==> config.mk <==
export PLATFORM = ihp-sg13g2
export DESIGN_NAME = fft_stage_sequencer
export DESIGN_NICKNAME = d
export VERILOG_FILES = /design/src/rtl/fft_stage_sequencer.sv
export SDC_FILE = /design/constraint.sdc
export NUM_CORES = 1
export LEC_CHECK = 0
export BUFFER_PORTS_ARGS = -buffer_cell sg13g2_buf_2
export CORE_AREA = 22 22 330 333
export CTS_BUF_LIST = sg13g2_buf_4 sg13g2_buf_8 sg13g2_buf_16
export CTS_CLUSTER_DIAMETER = 80
export DETAILED_ROUTE_END_ITERATION = 8
export DIE_AREA = 0 0 352 355
export PLACE_DENSITY_LB_ADDON = 0.08
export SETUP_SLACK_MARGIN = 0.15
export SKIP_LAST_GASP = 1
export SLEW_MARGIN = 20
export SYNTH_ARGS = -nofsm -noshare
export SYNTH_HDL_FRONTEND = slang
export SYNTH_SLANG_ARGS = --single-unit
==> constraint.sdc <==
create_clock -name clk -period 1.2 [get_ports clk]
set_clock_uncertainty 0.1 [all_clocks]
set_input_delay 0 -clock clk [delete_from_list [all_inputs] [get_ports clk]]
set_output_delay 0 -clock clk [all_outputs]
set_load 0.02 [all_outputs]
==> src/rtl/fft_stage_sequencer.sv <==
// fft_stage_sequencer: iterative radix-2 DIT FFT controller that loads a frame bit-reversed,
// runs it through one shared butterfly stage NPOINT times, then presents the result downstream.
module fft_stage_sequencer #(
    parameter int WIDTH = 16,
    parameter int NPOINT = 3,
    localparam int N = 1 << NPOINT,
    localparam int STEP_W = (NPOINT > 1) ? $clog2(NPOINT) : 1
) (
    input  logic                 clk,
    input  logic                 rst,
    input  logic                 din_valid_i,
    output logic                 din_busy_o,
    input  logic [WIDTH*N-1:0]   din_real_i,
    input  logic [WIDTH*N-1:0]   din_imag_i,
    output logic                 bf_din_valid_o,
    output logic [STEP_W-1:0]    bf_step_o,
    output logic [WIDTH*N-1:0]   bf_din_real_o,
    output logic [WIDTH*N-1:0]   bf_din_imag_o,
    input  logic                 bf_dout_valid_i,
    input  logic [WIDTH*N-1:0]   bf_dout_real_i,
    input  logic [WIDTH*N-1:0]   bf_dout_imag_i,
    output logic                 dout_valid_o,
    input  logic                 dout_busy_i,
    output logic [WIDTH*N-1:0]   dout_real_o,
    output logic [WIDTH*N-1:0]   dout_imag_o
);
    typedef enum logic [1:0] {IDLE, ISSUE, WAIT, OUT} state_t;
    localparam logic [STEP_W-1:0] LAST = STEP_W'(NPOINT - 1);
    state_t state_q, state_d;
    logic [STEP_W-1:0] s_q, s_d;
    logic [WIDTH*N-1:0] re_q, re_d, im_q, im_d, rev_re, rev_im;

    function automatic int bitrev(input int v);
        int r;
        r = 0;
        for (int b = 0; b < NPOINT; b++) r = r | (((v >> b) & 1) << (NPOINT - 1 - b));
        return r;
    endfunction

    for (genvar i = 0; i < N; i++) begin : g_rev
        localparam int R = bitrev(i);
        assign rev_re[R*WIDTH +: WIDTH] = din_real_i[i*WIDTH +: WIDTH];
        assign rev_im[R*WIDTH +: WIDTH] = din_imag_i[i*WIDTH +: WIDTH];
    end

    always_ff @(posedge clk) begin
        if (rst) begin
            state_q <= IDLE;
            s_q     <= '0;
            re_q    <= '0;
            im_q    <= '0;
        end else begin
            state_q <= state_d;
            s_q     <= s_d;
            re_q    <= re_d;
            im_q    <= im_d;
        end
    end

    // butterfly results are only accepted while waiting; strays elsewhere are dropped
    always_comb begin
        state_d = state_q;
        s_d     = s_q;
        re_d    = re_q;
        im_d    = im_q;
        case (state_q)
            IDLE: if (din_valid_i) begin
                state_d = ISSUE;
                s_d     = '0;
                re_d    = rev_re;
                im_d    = rev_im;
            end
            ISSUE: state_d = WAIT;
            WAIT: if (bf_dout_valid_i) begin
                re_d    = bf_dout_real_i;
                im_d    = bf_dout_imag_i;
                state_d = (s_q == LAST) ? OUT : ISSUE;
                s_d     = (s_q == LAST) ? s_q : s_q + STEP_W'(1);
            end
            OUT: if (!dout_busy_i) state_d = IDLE;
            default: state_d = IDLE;
        endcase
    end

    assign din_busy_o     = state_q != IDLE;
    assign bf_din_valid_o = state_q == ISSUE;
    assign dout_valid_o   = state_q == OUT;
    assign bf_step_o      = s_q;
    assign bf_din_real_o  = re_q;
    assign bf_din_imag_o  = im_q;
    assign dout_real_o    = re_q;
    assign dout_imag_o    = im_q;
endmodule

==> results.sh, run 1 <==
export IMPL_required_ns=1.25
export IMPL_setup_viol=1
export IMPL_status="finished with violations"
export IMPL_synthDistinctLibCells=25
export IMPL_most_common_layout_cells="buf_2, inv_1, dlygate4sd3_1, tiehi, o21ai_1"
export IMPL_tightestPinTransition_ns=0.202
export IMPL_hp_class="input pin to register"
export IMPL_timing_fmax_mhz=831
export IMPL_synth_ff_type="dfrbpq_1"
export IMPL_core_area_mm2=0.0954
export IMPL_violations="negative setup slack"
export IMPL_slew_headroom_pct=91.9
export IMPL_final_core_util_pct=51.1
export IMPL_num_rows=82
export IMPL_worstSkewPairLatency_ns=0.27
export IMPL_p_total_w=0.0290
export IMPL_root_buffer="buf_16"
export IMPL_antenna_cells=0
export IMPL_power_density_mw_per_mm2=595
export IMPL_final_hold_viol_count=0
export IMPL_cts_tree="done"
export IMPL_reg2reg_from="state_q[0]"
export IMPL_clkSinkCount=260
export IMPL_start_kind="register"
export IMPL_drv_fanout=0
export IMPL_dr_first_iter_drc_count=747
export IMPL_end_kind="register"
export IMPL_die_y_um=355
export IMPL_synthesis_area_mm2=0.0260
export IMPL_syn_to_final_growth_pct=87.5
export IMPL_track_usage_pct=11.7
export IMPL_dr_total_vias=17119
export IMPL_crit_start="state_q[0]"
export IMPL_rsz0062_at_grt="true"
export IMPL_cap_violations=0
export IMPL_clkSlewWorstSetupHoldPaths_ns=0.03
export IMPL_synthTopCellsByArea="dfrbpq_1, a221oi_1, inv_1"
export IMPL_wirelength_um=118000
export IMPL_drtAntennaViolNets=0
export IMPL_numCtsBuffers=44
export IMPL_globalplace_congestion=0.686
export IMPL_yosys_warnings=1
export IMPL_dr_pass1_iters=4
export IMPL_grt_pass1_vias=18471
export IMPL_antenna_found_initial=0
export IMPL_die_w_um=352
export IMPL_leakage_nw=3410
export IMPL_hold_start="din_valid_i"
export IMPL_setup_ws_ns=-0.00266
export IMPL_htreeDepth=3
export IMPL_drv_slew=0
export IMPL_yosysTopAreaCellShare_pct=49.0
export IMPL_drive_gt1_share_pct=36.4
export IMPL_crit_type="register to register"
export IMPL_final_min_clock_period_ns=1.20
export IMPL_grt_max_degree=9
export IMPL_n_tap_cell=0
export IMPL_crit_arrival_ns=1.25
export IMPL_clockBufferDepth=3
export IMPL_dp_hpwl_um=97700
export IMPL_fin_crit_sh_pct=100
export IMPL_drc=0
export IMPL_dieArea_mm2=0.125
export IMPL_num_io_pins=1034
export IMPL_crit_path_max_fanout=7
export IMPL_io_buffers=1033
export IMPL_avgSynthCellArea_um2=15.4
export IMPL_post_drt_wl_per_cell_um=34.3
export IMPL_synth_seq_area_share_pct=49.0
export IMPL_start_util_pct=27.3
export IMPL_final_common_cell="buf_2"
export IMPL_nets=3951
export IMPL_n_fill_cell=5392
export IMPL_via_per_inst=4.96
export IMPL_ys_seq_elements=260
export IMPL_yosysTopAreaCell="dfrbpq_1"
export IMPL_grt_pass1_wl_um=161000
export IMPL_overflow=0
export IMPL_vdd_drop_max_uv=31200
export IMPL_syn_inst=1689
[cells by family (layout without fill, tap and decap cells)]
logic type,after synthesis,after routing,synth area share [%]
other,1,260,0.0279
and+or+nand+nor,15,15,0.510
muxes,3,3,0.216
DFF,260,260,49.0
buffers and inverters,892,2393,26.8
AOI/OAI and AO/OA,518,518,23.5
[cell type report]
type / instances / area, um^2 / area share, %
timing repair buffer: 1814 / 22600 / 46.5
clock buffer: 51 / 2270 / 4.66
sequential: 260 / 12700 / 26.1
clock inverter: 10 / 61.7 / 0.127
multi-input combinational: 536 / 6310 / 12.9
inverter: 518 / 2830 / 5.80
tie: 260 / 1890 / 3.87
[metrics by stage]
stage | TNS [ns] | std cells | instance area (um^2) | hold WS (ns) | worst slack [ns]
after floorplan | 0 | 1948 | 27900 | 0.00887 | 0.149
after global placement | -0.263 | 2838 | 35700 | 0.0760 | -0.0384
after detailed placement | -1.89 | 2840 | 35700 | 0.0779 | -0.159
after CTS | 0 | 3434 | 47500 | 0.0143 | 0.00630
after global routing | -1.96 | 3449 | 48700 | 0.0326 | -0.0540
final | -0.00266 | 3449 | 48700 | 0.0435 | -0.00266
[registers in the layout (all words and copies together) (netlist names)]
name,count
state_q,2
bf_din_real_o,128
bf_din_imag_o,128
bf_step_o,2
[per-layer routing]
layer | up-vias | track usage [%] | wire [um]
Metal5 | - | 0 | 49
Metal4 | 7 | 0.407 | 2540
Metal3 | 328 | 22.1 | 62600
Metal2 | 7996 | 24.6 | 53200
Metal1 | 8788 | - | -
[critical path, stage by stage, from the launching register on]
cell and delay, ns:
dfrbpq_2 0.19, nand3b_1 0.16, buf_2 0.12, buf_8 0.09, buf_16 0.09, buf_16 0.08
buf_1 0.06, o21ai_1 0.12, a221oi_1 0.06
[timing repair]
item | 4_1_cts | 5_1_grt
hold buffers | 520 | 0
setup buffers | 13 | 15
endpoints found under the setup margin | 251 | 257
pin swaps | 26 | 58
gates cloned | 0 | 0
endpoints found under the hold margin | 260 | 0
gates resized for setup | 95 | 96
[Yosys cell counts (2+ instances only)]
master         instances
a221oi_1             257
and2_1                 2
buf_1                271
buf_16                 7
buf_2                 10
buf_4                 27
buf_8                 56
dfrbpq_1             260
dlygate4sd1_1          2
inv_1                517
mux2_1                 2
nand2_1                2
nor2_1                 4
nor2b_1                3
o21ai_1              259
[worst paths after layout]
check	to	slack, ns	cells past startpoint
setup / recovery	bf_din_real_o[45]	-0.003	8
hold / removal	bf_din_imag_o[118]	0.04	4
setup reg to reg	bf_din_real_o[45]	-0.003	8
hold reg to reg	bf_din_imag_o[80]	0.21	2
[where the power goes]
group          switching [W]  total [W]  internal [W]
registers           0.000631     0.0134        0.0128
clock network        0.00302    0.00911       0.00609
logic                0.00314    0.00647       0.00332
No activity file was read; power rests on OpenSTA's default activity.
==> inputs of run 2 (changes only) <==
--- a/config.mk
+++ b/config.mk
@@ -6,11 +6,11 @@
 export NUM_CORES = 1
 export LEC_CHECK = 0
 export BUFFER_PORTS_ARGS = -buffer_cell sg13g2_buf_2
-export CORE_AREA = 22 22 330 333
+export CORE_AREA = 22 22 328 331
 export CTS_BUF_LIST = sg13g2_buf_4 sg13g2_buf_8 sg13g2_buf_16
 export CTS_CLUSTER_DIAMETER = 80
 export DETAILED_ROUTE_END_ITERATION = 8
-export DIE_AREA = 0 0 352 355
+export DIE_AREA = 0 0 350 353
 export PLACE_DENSITY_LB_ADDON = 0.08
 export SETUP_SLACK_MARGIN = 0.15
 export SKIP_LAST_GASP = 1
==> run 2 against run 1 <==
Effect of this change:
- the run still ends with negative setup slack unresolved
- sequential cell count is the same
- critical path type unchanged
- design area up 2.4%
- worst setup slack about the same
- non-clock buffer count grew 19
- critical path depth fell by 1
- register-to-register slack barely moved
- fmax about the same
- die area decreased by 1.1%
- global-route usage grew 0.34 points
- sequential power about the same
- power is 1.7% higher
- first-iteration DRC count up 19%
==> results.sh, run 2 (synthesis results as in run 1) <==
export IMPL_antenna_found_initial=0
export IMPL_cap_violations=0
export IMPL_clkSlewWorstSetupHoldPaths_ns=0.03
export IMPL_drtAntennaViolNets=0
export IMPL_worstSkewPairLatency_ns=0.28
export IMPL_die_w_um=350
export IMPL_crit_type="register to register"
export IMPL_violations="negative setup slack"
export IMPL_p_clk_share_pct=31.5
export IMPL_antenna_cells=0
export IMPL_num_rows=81
export IMPL_power_internal_w=0.0226
export IMPL_cts_tree="done"
export IMPL_overflow=0
export IMPL_cp_slowest_cell="dfrbpq_2"
export IMPL_dr_wl_metal3_um=63900
export IMPL_fin_area_mm2=0.0499
export IMPL_placedCellCount=2842
export IMPL_vdd_drop_max_uv=11400
export IMPL_fin_crit_sh_pct=100
export IMPL_crit_buf_inv=4
export IMPL_wirelength_um=120000
export IMPL_num_io_pins=1034
export IMPL_drc=0
export IMPL_n_fill_cell=5215
export IMPL_grt_pass1_wl_um=163000
export IMPL_nets=3971
export IMPL_htreeDepth=3
export IMPL_sw_frac_of_total_pct=23.4
export IMPL_crit_path_max_fanout=8
export IMPL_dr_first_iter_drc_count=892
export IMPL_start_util_pct=27.8
export IMPL_required_ns=1.23
export IMPL_slew_headroom_pct=91.4
export IMPL_leakage_nw=3250
export IMPL_power_density_mw_per_mm2=591
export IMPL_status="finished with violations"
export IMPL_final_common_cell="buf_2"
export IMPL_critical_path_max_stage_delay_ns=0.19
export IMPL_comb_power_share_pct=23.0
export IMPL_place_area_mm2=0.0362
export IMPL_end_kind="register"
export IMPL_syn_to_final_growth_pct=92.0
export IMPL_crit_chain="mux2_2 > nand2_2 > buf_8 > buf_8 > buf_16 > buf_8 > a221oi_1"
export IMPL_timing_fmax_mhz=831
export IMPL_drv_slew=0
export IMPL_drv_fanout=0
export IMPL_numCtsBuffers=45
export IMPL_dr_pass1_iters=4
export IMPL_drive_gt1_share_pct=37.1
export IMPL_grt_pass1_vias=18749
export IMPL_crit_arrival_ns=1.24
export IMPL_final_hold_viol_count=0
export IMPL_p_total_w=0.0295
export IMPL_metal2_length_um=53100
export IMPL_clockBufferDepth=3
export IMPL_critPathTopFamily="buffers and inverters"
export IMPL_dp_hpwl_um=98800
export IMPL_final_min_clock_period_ns=1.20
export IMPL_root_buffer="buf_16"
export IMPL_wl_metal4_um=2870
export IMPL_instances_no_fill=3467
export IMPL_grt_max_degree=9
export IMPL_n_tap_cell=0
export IMPL_core_area_mm2=0.0936
export IMPL_setup_ws_ns=-0.00307
export IMPL_clkSinkCount=260
export IMPL_dr_total_vias=17080
export IMPL_hp_class="input pin to register"
export IMPL_globalplace_congestion=0.707
export IMPL_via_per_inst=4.93
export IMPL_dieArea_mm2=0.124
export IMPL_r2r_slack_ns=-0.003
export IMPL_start_kind="register"
export IMPL_pwr_share_seq_pct=45.5
export IMPL_rsz0062_at_grt="true"
export IMPL_setup_viol=2
export IMPL_track_usage_pct=12.1
export IMPL_die_y_um=353
export IMPL_most_common_layout_cells="buf_2, inv_1, dlygate4sd3_1, tiehi, o21ai_1"
export IMPL_switching_power_w=0.00691
export IMPL_io_buffers=1033
export IMPL_critPathMostFrequentCell="buf_8"
export IMPL_post_drt_wl_per_cell_um=34.6
export IMPL_tightestPinTransition_ns=0.216
-- run 2: cell types whose count changed in the layout (fill, tap and decap cells not counted), sizes merged --
cell	before	now
buf	1345	1365
dlygate4sd2	0	2
dlygate4sd3	520	518
inv	528	526
-- run 2: stage by stage --
| stage | setup TNS, ns | hold WS, ns | utilization (%) | worst slack (ns) |
|---|---|---|---|---|
| floorplan | 0 | 0.00887 | - | 0.149 |
| global placement | 0 | 0.0773 | 38.6 | 0.0184 |
| detailed placement | -1.44 | 0.0776 | 38.7 | -0.109 |
| CTS | 0 | 0.0567 | 51.7 | 0.00145 |
| global route | -4.38 | 0.104 | 53.3 | -0.0867 |
| finish | -0.00527 | 0.0921 | 53.3 | -0.00307 |
-- run 2: area by class of cell --
cell class,count,area (um^2),area share (%)
Clock inverter,8,59.9,0.120
Inverter,518,2830,5.66
Sequential cell,260,12700,25.5
Clock buffer,52,2320,4.64
Multi-Input combinational cell,536,6310,12.6
Timing Repair Buffer,1833,23800,47.6
Tie cell,260,1890,3.78
-- run 2: power groups by stage --
stage,clock network [W],logic [W],registers [W]
floorplan,0,0.00233,0.0136
global placement,0,0.00495,0.0135
detailed placement,0,0.00494,0.0135
CTS,0.00939,0.00649,0.0134
global route,0.00971,0.00719,0.0135
finish,0.00927,0.00678,0.0134
-- run 2: worst reg2reg max path: stages (launching register included) --
cell and delay (ns):
dfrbpq_2 0.19, mux2_2 0.15, nand2_2 0.11, buf_8 0.14, buf_8 0.09, buf_16 0.07, buf_8 0.07, a221oi_1 0.14
-- run 2: final timing paths --
| kind | startpoint | endpoint | cells after the start |
|---|---|---|---|
| worst max-delay path | state_q[1] | bf_din_real_o[84] | 7 |
| worst min-delay path | din_valid_i | bf_din_imag_o[20] | 5 |
| worst max register to register | state_q[1] | bf_din_real_o[84] | 7 |
| worst min register to register | bf_din_imag_o[44] | bf_din_imag_o[44] | 2 |
-- run 2: routing by layer --
metal	global-route usage, %	vias to the layer above	share of wire, %
Metal5	0	-	0.091
Metal2	24.8	7874	44
Metal4	0.600	12	2.4
Metal1	-	8833	-
Metal3	23.0	361	53
-- run 2: timing repair --
item	CTS	global route
endpoints found under the setup margin	257	259
hold buffers	520	0
hold endpoints to repair	260	0
resized for setup	108	114
pin swaps	30	59
setup buffers	21	24
==> inputs of run 3 (changes only) <==
--- a/config.mk
+++ b/config.mk
@@ -12,6 +12,7 @@
 export DETAILED_ROUTE_END_ITERATION = 8
 export DIE_AREA = 0 0 350 353
 export PLACE_DENSITY_LB_ADDON = 0.08
+export RECOVER_POWER = 25
 export SETUP_SLACK_MARGIN = 0.15
 export SKIP_LAST_GASP = 1
 export SLEW_MARGIN = 20
==> run 3 against run 2 <==
Effect of this change:
- sequential cell count unchanged
- global-route usage unchanged
- the flow still finishes with violations (negative setup slack)
- worst setup slack worse by 0.014 ns
- clock power about the same
==> results.sh, run 3 (synthesis results as in run 1) <==
export IMPL_status="finished with violations"
export IMPL_violations="negative setup slack"
export IMPL_cap_violations=0
export IMPL_htreeDepth=3
export IMPL_final_common_cell="buf_2"
export IMPL_final_hold_viol_count=0
export IMPL_drtAntennaViolNets=0
export IMPL_overflow=0
export IMPL_drc=0
export IMPL_syn_to_final_growth_pct=90.9
export IMPL_dp_hpwl_um=98800
export IMPL_dieArea_mm2=0.124
export IMPL_seqCellArea_mm2=0.0127
export IMPL_track_usage_pct=12.1
export IMPL_multi_input_area_mm2=0.00631
export IMPL_setup_ws_ns=-0.0168
export IMPL_start_kind="register"
export IMPL_power_density_mw_per_mm2=592
export IMPL_timing_fmax_mhz=822
export IMPL_grt_pass1_wl_um=163000
export IMPL_die_w_um=350
export IMPL_p_total_w=0.0294
export IMPL_hold_start="din_valid_i"
export IMPL_die_y_um=353
export IMPL_dr_pass1_iters=5
export IMPL_required_ns=1.23
export IMPL_crit_start="state_q[1]"
export IMPL_drv_slew=0
export IMPL_grt_pass1_vias=18749
export IMPL_start_util_pct=27.8
export IMPL_root_buffer="buf_16"
export IMPL_num_rows=81
export IMPL_tightestPinTransition_ns=0.205
export IMPL_nets=3971
export IMPL_globalplace_congestion=0.707
export IMPL_rsz0062_at_grt="true"
export IMPL_wirelength_um=120000
export IMPL_crit_path_max_fanout=8
export IMPL_slew_headroom_pct=91.8
export IMPL_n_fill_cell=5302
export IMPL_n_tap_cell=0
export IMPL_reg2reg_from="state_q[1]"
export IMPL_drv_fanout=0
export IMPL_post_drt_wl_per_cell_um=34.5
export IMPL_antenna_found_initial=0
export IMPL_dr_total_vias=17097
export IMPL_fin_crit_sh_pct=101
export IMPL_setup_viol=3
export IMPL_drive_gt1_share_pct=32.9
export IMPL_clkSlewWorstSetupHoldPaths_ns=0.02
export IMPL_leakage_nw=3250
export IMPL_hp_class="input pin to register"
export IMPL_num_io_pins=1034
export IMPL_cts_tree="done"
export IMPL_core_area_mm2=0.0936
export IMPL_antenna_cells=0
export IMPL_placedCellCount=2842
export IMPL_instances_no_fill=3467
export IMPL_via_per_inst=4.93
export IMPL_io_buffers=1033
export IMPL_dr_first_iter_drc_count=886
export IMPL_final_min_clock_period_ns=1.22
export IMPL_vdd_drop_max_uv=11400
export IMPL_clkSinkCount=260
export IMPL_crit_arrival_ns=1.24
export IMPL_grt_max_degree=9
export IMPL_hold_ws_ns=0.0944
export IMPL_clockBufferDepth=3
export IMPL_most_common_layout_cells="buf_2, inv_1, dlygate4sd3_1, tiehi, o21ai_1"
export IMPL_numCtsBuffers=45
export IMPL_worstSkewPairLatency_ns=0.28
export IMPL_end_kind="register"
export IMPL_crit_type="register to register"
==> run 3: stage by stage <==
step	area, um^2	setup slack, ns	setup TNS (ns)	util, %
6_report	49600	-0.0168	-0.0192	53.0
5_1_grt	49600	-0.0867	-4.38	53.0
4_1_cts	48400	0.00145	0	51.7
3_5_place_dp	36200	-0.109	-1.44	38.7
3_3_place_gp	36200	0.0184	0	38.6
2_1_floorplan	27900	0.149	0	-
==> run 3: cell type report <==
| type | instances | share of cell area [%] |
|---|---|---|
| Timing Repair Buffer | 1833 | 47.3 |
| Sequential cell | 260 | 25.7 |
| Multi-Input combinational cell | 536 | 12.7 |
| Inverter | 518 | 5.69 |
| Clock buffer | 52 | 4.66 |
| Tie cell | 260 | 3.80 |
| Clock inverter | 8 | 0.121 |
==> run 3: report_power, final <==
| group | switching [W] | internal, W |
|---|---|---|
| clock | 0.00306 | 0.00621 |
| combinational | 0.00321 | 0.00347 |
| sequential | 0.000624 | 0.0128 |
==> run 3: timing repair <==
item,4_1_cts,5_1_grt
hold buffers,520,0
setup endpoints to repair,257,259
cloned,0,0
pin swaps,30,59
setup buffers,21,24
resized for setup,108,114
endpoints found under the hold margin,260,0
==> run 3: final timing paths <==
kind / endpoint / slack (ns) / cells after the start
hold reg to reg: bf_din_imag_o[44] / 0.20 / 2
setup / recovery: bf_din_real_o[84] / -0.02 / 7
hold / removal: bf_din_imag_o[20] / 0.09 / 5
setup reg to reg: bf_din_real_o[84] / -0.02 / 7
==> run 3: routing by layer <==
layer | global-route usage, % | routed length, um
Metal2 | 24.8 | 52900
Metal3 | 23.0 | 63900
Metal4 | 0.600 | 2940
Metal5 | 0 | 39
==> run 3: critical path, stage by stage, from the launching register on <==
cell and delay (ns):
dfrbpq_2 0.19, mux2_2 0.15, nand2_2 0.11, buf_8 0.14, buf_8 0.09, buf_16 0.07, buf_8 0.07, a221oi_1 0.15
